[config.mk]
export PLATFORM = asap7
export DESIGN_NAME = hwpe_stream_lfsr
export DESIGN_NICKNAME = d
export VERILOG_FILES = /design/src/rtl/hwpe_stream_prbs_checker_lfsr.sv
export SDC_FILE = /design/constraint.sdc
export NUM_CORES = 1
export LEC_CHECK = 0
export BUFFER_PORTS_ARGS = -buffer_cell BUFx2_ASAP7_75t_R
export CELL_PAD_IN_SITES_DETAIL_PLACEMENT = 0
export CELL_PAD_IN_SITES_GLOBAL_PLACEMENT = 1
export CORE_UTILIZATION = 45
export CORNER = BC
export CTS_CLUSTER_SIZE = 20
export DETAILED_ROUTE_END_ITERATION = 7
export GPL_TIMING_DRIVEN = 1
export PLACE_DENSITY_LB_ADDON = 0.2
export SYNTH_ARGS = -nofsm -noshare
export SYNTH_HDL_FRONTEND = slang
export SYNTH_SLANG_ARGS = --single-unit
[constraint.sdc]
# times in ps, capacitances in fF
create_clock -name i_clk -period 490 [get_ports i_clk]
set_clock_uncertainty 20 [all_clocks]
set_input_delay 49 -clock i_clk [delete_from_list [all_inputs] [get_ports i_clk]]
set_output_delay 49 -clock i_clk [all_outputs]
set_load 0.5 [all_outputs]
[src/rtl/hwpe_stream_prbs_checker_lfsr.sv]
// Galois right-shift LFSR with synchronous load (priority) and single-step enable.
module hwpe_stream_lfsr #(
    parameter int unsigned     WIDTH = 32,
    parameter logic [WIDTH-1:0] MASK = {WIDTH{1'b1}},
    parameter logic [WIDTH-1:0] SEED = {{(WIDTH-1){1'b0}}, 1'b1}
) (
    input  logic             i_clk,
    input  logic             i_rst_n,
    input  logic             i_load,
    input  logic [WIDTH-1:0] i_load_val,
    input  logic             i_step,
    output logic [WIDTH-1:0] o_state
);

    logic [WIDTH-1:0] r_state;
    logic [WIDTH-1:0] w_next;

    // Next-state selection: load wins over a step.
    always_comb begin
        w_next = r_state;
        if (i_load) begin
            w_next = i_load_val;
        end else if (i_step) begin
            w_next = (r_state >> 1) ^ (r_state[0] ? MASK : {WIDTH{1'b0}});
        end else begin
            w_next = r_state;
        end
    end

    // State register.
    always_ff @(posedge i_clk or negedge i_rst_n) begin
        if (!i_rst_n) begin
            r_state <= SEED;
        end else begin
            r_state <= w_next;
        end
    end

    assign o_state = r_state;

endmodule

==> flow_metrics.py <==
metrics = {
    "floorplanning": {
        "core-area_sq_um": 67.4,
        "die_height_microns": 10.4,
        "dieArea_sq_um": 108,
        "io_pins": 68,
        "initial_utilization": 0.468,
        "row_count": 30,
        "die_x_microns": 10.4,
    },
    "placement": {
        "port_buffers": 67,
        "place_congestion": 0.509,
        "hpwl_microns": 422,
    },
    "finish": {
        "largest_register_ffs": 32,
        "seqCellArea_sq_um": 12.1,
        "multiInputGateArea_sq_um": 15.2,
        "utilization": 0.563,
        "synthToLayoutAreaGrowth_pct": 20.2,
        "final_nets": 338,
        "drive_gt1_frac": 0.432,
        "fillers": 414,
        "antennaDiodeCount": 0,
    },
    "power_and_ir_drop": {
        "power_density_nw_per_um2": 8010,
        "power.leakage_nw": 21.3,
        "ir_worst_vdd_uv": 1640,
    },
    "sta": {
        "min_period_ps": 268,
        "slew_viol_final": 0,
        "max_slew_margin": 0.511,
        "setup_tns_ps": 0,
        "rsz0062_at_grt": "no",
        "setup_violations": 0,
        "worst_pin_slew_ps": 156,
        "fin_crit_sh": 0.546,
        "hold_viol_final": 0,
        "max_freq_ghz": 3.74,
    },
    "global_route": {
        "grt_pass1_vias": 2147,
        "overflow": 0,
        "grt_max_degree": 63,
        "track_usage": 0.0728,
        "grt_pass1_wl_microns": 1010,
    },
    "synth": {
        "async_reset_ff_frac": 1.00,
        "yosys.area_share.simple": 0.190,
        "synth_seq_cells": 32,
        "ys_seq_area_frac": 0.385,
        "yosys_warnings": 1,
        "synth_largest_area_cell": "DFFASRHQNx1",
        "synth-xor-area-share": 0.165,
        "ys_types": 19,
        "ys_top_cells_by_area": "DFFASRHQNx1 (38%), XOR2x1 (15%), OR3x1 (12%), OA211x2 (12%), INVx1 (4.7%)",
        "syn_area_sq_um": 31.5,
        "synth_fa_ha_area_frac": 0,
        "syn_inst": 215,
        "synth_compound_area_frac": 0.127,
        "synth_comb_area_leader": "simple AND/OR/NAND/NOR gates",
        "synth_area_per_cell_sq_um": 0.147,
        "yosysTopAreaCellShare": 0.385,
        "synth_flop_cell": "DFFASRHQNx1",
    },
    "route": {
        "antenna_left": 0,
        "vias": 2289,
        "dr.pass1.iters": 3,
        "wirelength_microns": 626,
        "via_per_inst": 6.31,
        "drtIter0Drc": 31,
        "drc": 0,
        "wl_per_cell_microns": 1.72,
    },
    "setup_path": {
        "cp_data_required_time_ps": 504,
        "cp_max_fo": 18,
        "arrival_ps": 282,
        "crit_type": "reg2reg",
        "end_kind": "register",
        "start_kind": "register",
    },
    "clocking": {
        "clockBufferDepth": 2,
        "cts_resized": 0,
        "htreeDepth": 2,
        "clock_latency_ps": 39,
        "hold_buffers": 1,
        "cts_buffers": 5,
        "cts_setup_buffers": 0,
        "clk_pin_slew_ps": 24,
        "clkSinkCount": 32,
        "cts_tree": "built",
        "root_buffer": "BUFx2",
    },
    "min_path": {
        "hp-class": "in2async",
    },
    "flow_run": {
        "max-cap-violations": 0,
    },
    "run_status": {
        "status": "finished clean",
    },
}
==> final cells by class <==
| cell class | count | share of cell area |
|---|---|---|
| Clock buffer | 6 | 0.0158 |
| Inverter | 35 | 0.0412 |
| Sequential cell | 32 | 0.320 |
| Tap cell | 60 | 0.0462 |
| Clock inverter | 2 | 0.00423 |
| Timing Repair Buffer | 70 | 0.135 |
| Tie cell | 32 | 0.0369 |
| Multi-Input combinational cell | 126 | 0.400 |
==> report_power, final <==
group	total [mW]	internal [mW]	switching [mW]
combinational	0.117	0.0729	0.0443
clock	0.0676	0.0299	0.0376
sequential	0.119	0.102	0.0167
==> through the flow <==
| stage | setup slack [ps] | area (sq um) | hold slack (ps) | cells | total power [mW] |
|---|---|---|---|---|---|
| floorplan | 322 | 32.9 | 3.21 | 246 | 0.218 |
| global placement | 230 | 37.1 | 36.7 | 354 | 0.239 |
| detailed placement | 227 | 37.1 | 37.2 | 354 | 0.239 |
| CTS | 222 | 37.9 | 2.99 | 363 | 0.305 |
| global route | 215 | 37.9 | 3.01 | 363 | 0.314 |
| finish | 222 | 37.9 | 3.82 | 363 | 0.304 |
==> critical path, cell delays in order, from the launching register on <==
cell,delay [ps]
DFFASRHQNx1,103
BUFx3,56
XOR2x1,27
OR3x1,21
OA211x2,26
==> Yosys cell counts, types with 2 or more instances <==
master and count:
XOR2x1 27, OA211x2 32, BUFx5 3, OR3x4 10, OR3x2 7, BUFx2 4
DFFASRHQNx1 32, BUFx4f 2, XOR2x2 3, OR3x1 43, INVx1 34, BUFx12f 4
BUFx3 8
==> metal layers <==
metal / wire length (microns) / GRT usage / share of wire / up-vias
M7: 0 / 0 / 0 / -
M6: 0 / 0 / 0 / 0
M5: 31 / 0.0337 / 0.050 / 0
M4: 68 / 0.0283 / 0.11 / 40
M3: 290 / 0.131 / 0.46 / 174
M2: 235 / 0.167 / 0.38 / 1260
M1: - / - / - / 815
==> cells by family after synthesis <==
| group | count (synthesis) |
|---|---|
| and+or+nand+nor | 62 |
| buffers and inverters | 56 |
| AOI/OAI and AO/OA | 34 |
| DFF | 32 |
| xor gates and xnor gates | 30 |
| other | 1 |
==> layout by cell type, fill, tap and decap left out, types with 2 or more instances in the layout <==
cell	n
BUFx2	73
OR3x1	43
INVx1	34
OA211x2	32
DFFASRHQNx1	32
TIEHIx1	32
XOR2x1	27
OR3x4	10
OR3x2	7
XOR2x2	3
INVx3	2
BUFx3	2
==> path summary, 6_finish.rpt <==
| kind | from | end | slack, ps | cells past startpoint |
|---|---|---|---|---|
| max | o_state[0] | o_state[15] | 222 | 4 |
| max in group asynchronous | i_rst_n | o_state[0] | 403 | 1 |
| min in group i_clk | i_load_val[0] | o_state[0] | 4 | 3 |
| max reg2reg | o_state[0] | o_state[15] | 222 | 4 |
| min | i_rst_n | o_state[23] | 4 | 1 |
| min reg2reg | o_state[1] | o_state[0] | 37 | 2 |
No activity file was read; power rests on OpenSTA's default activity.
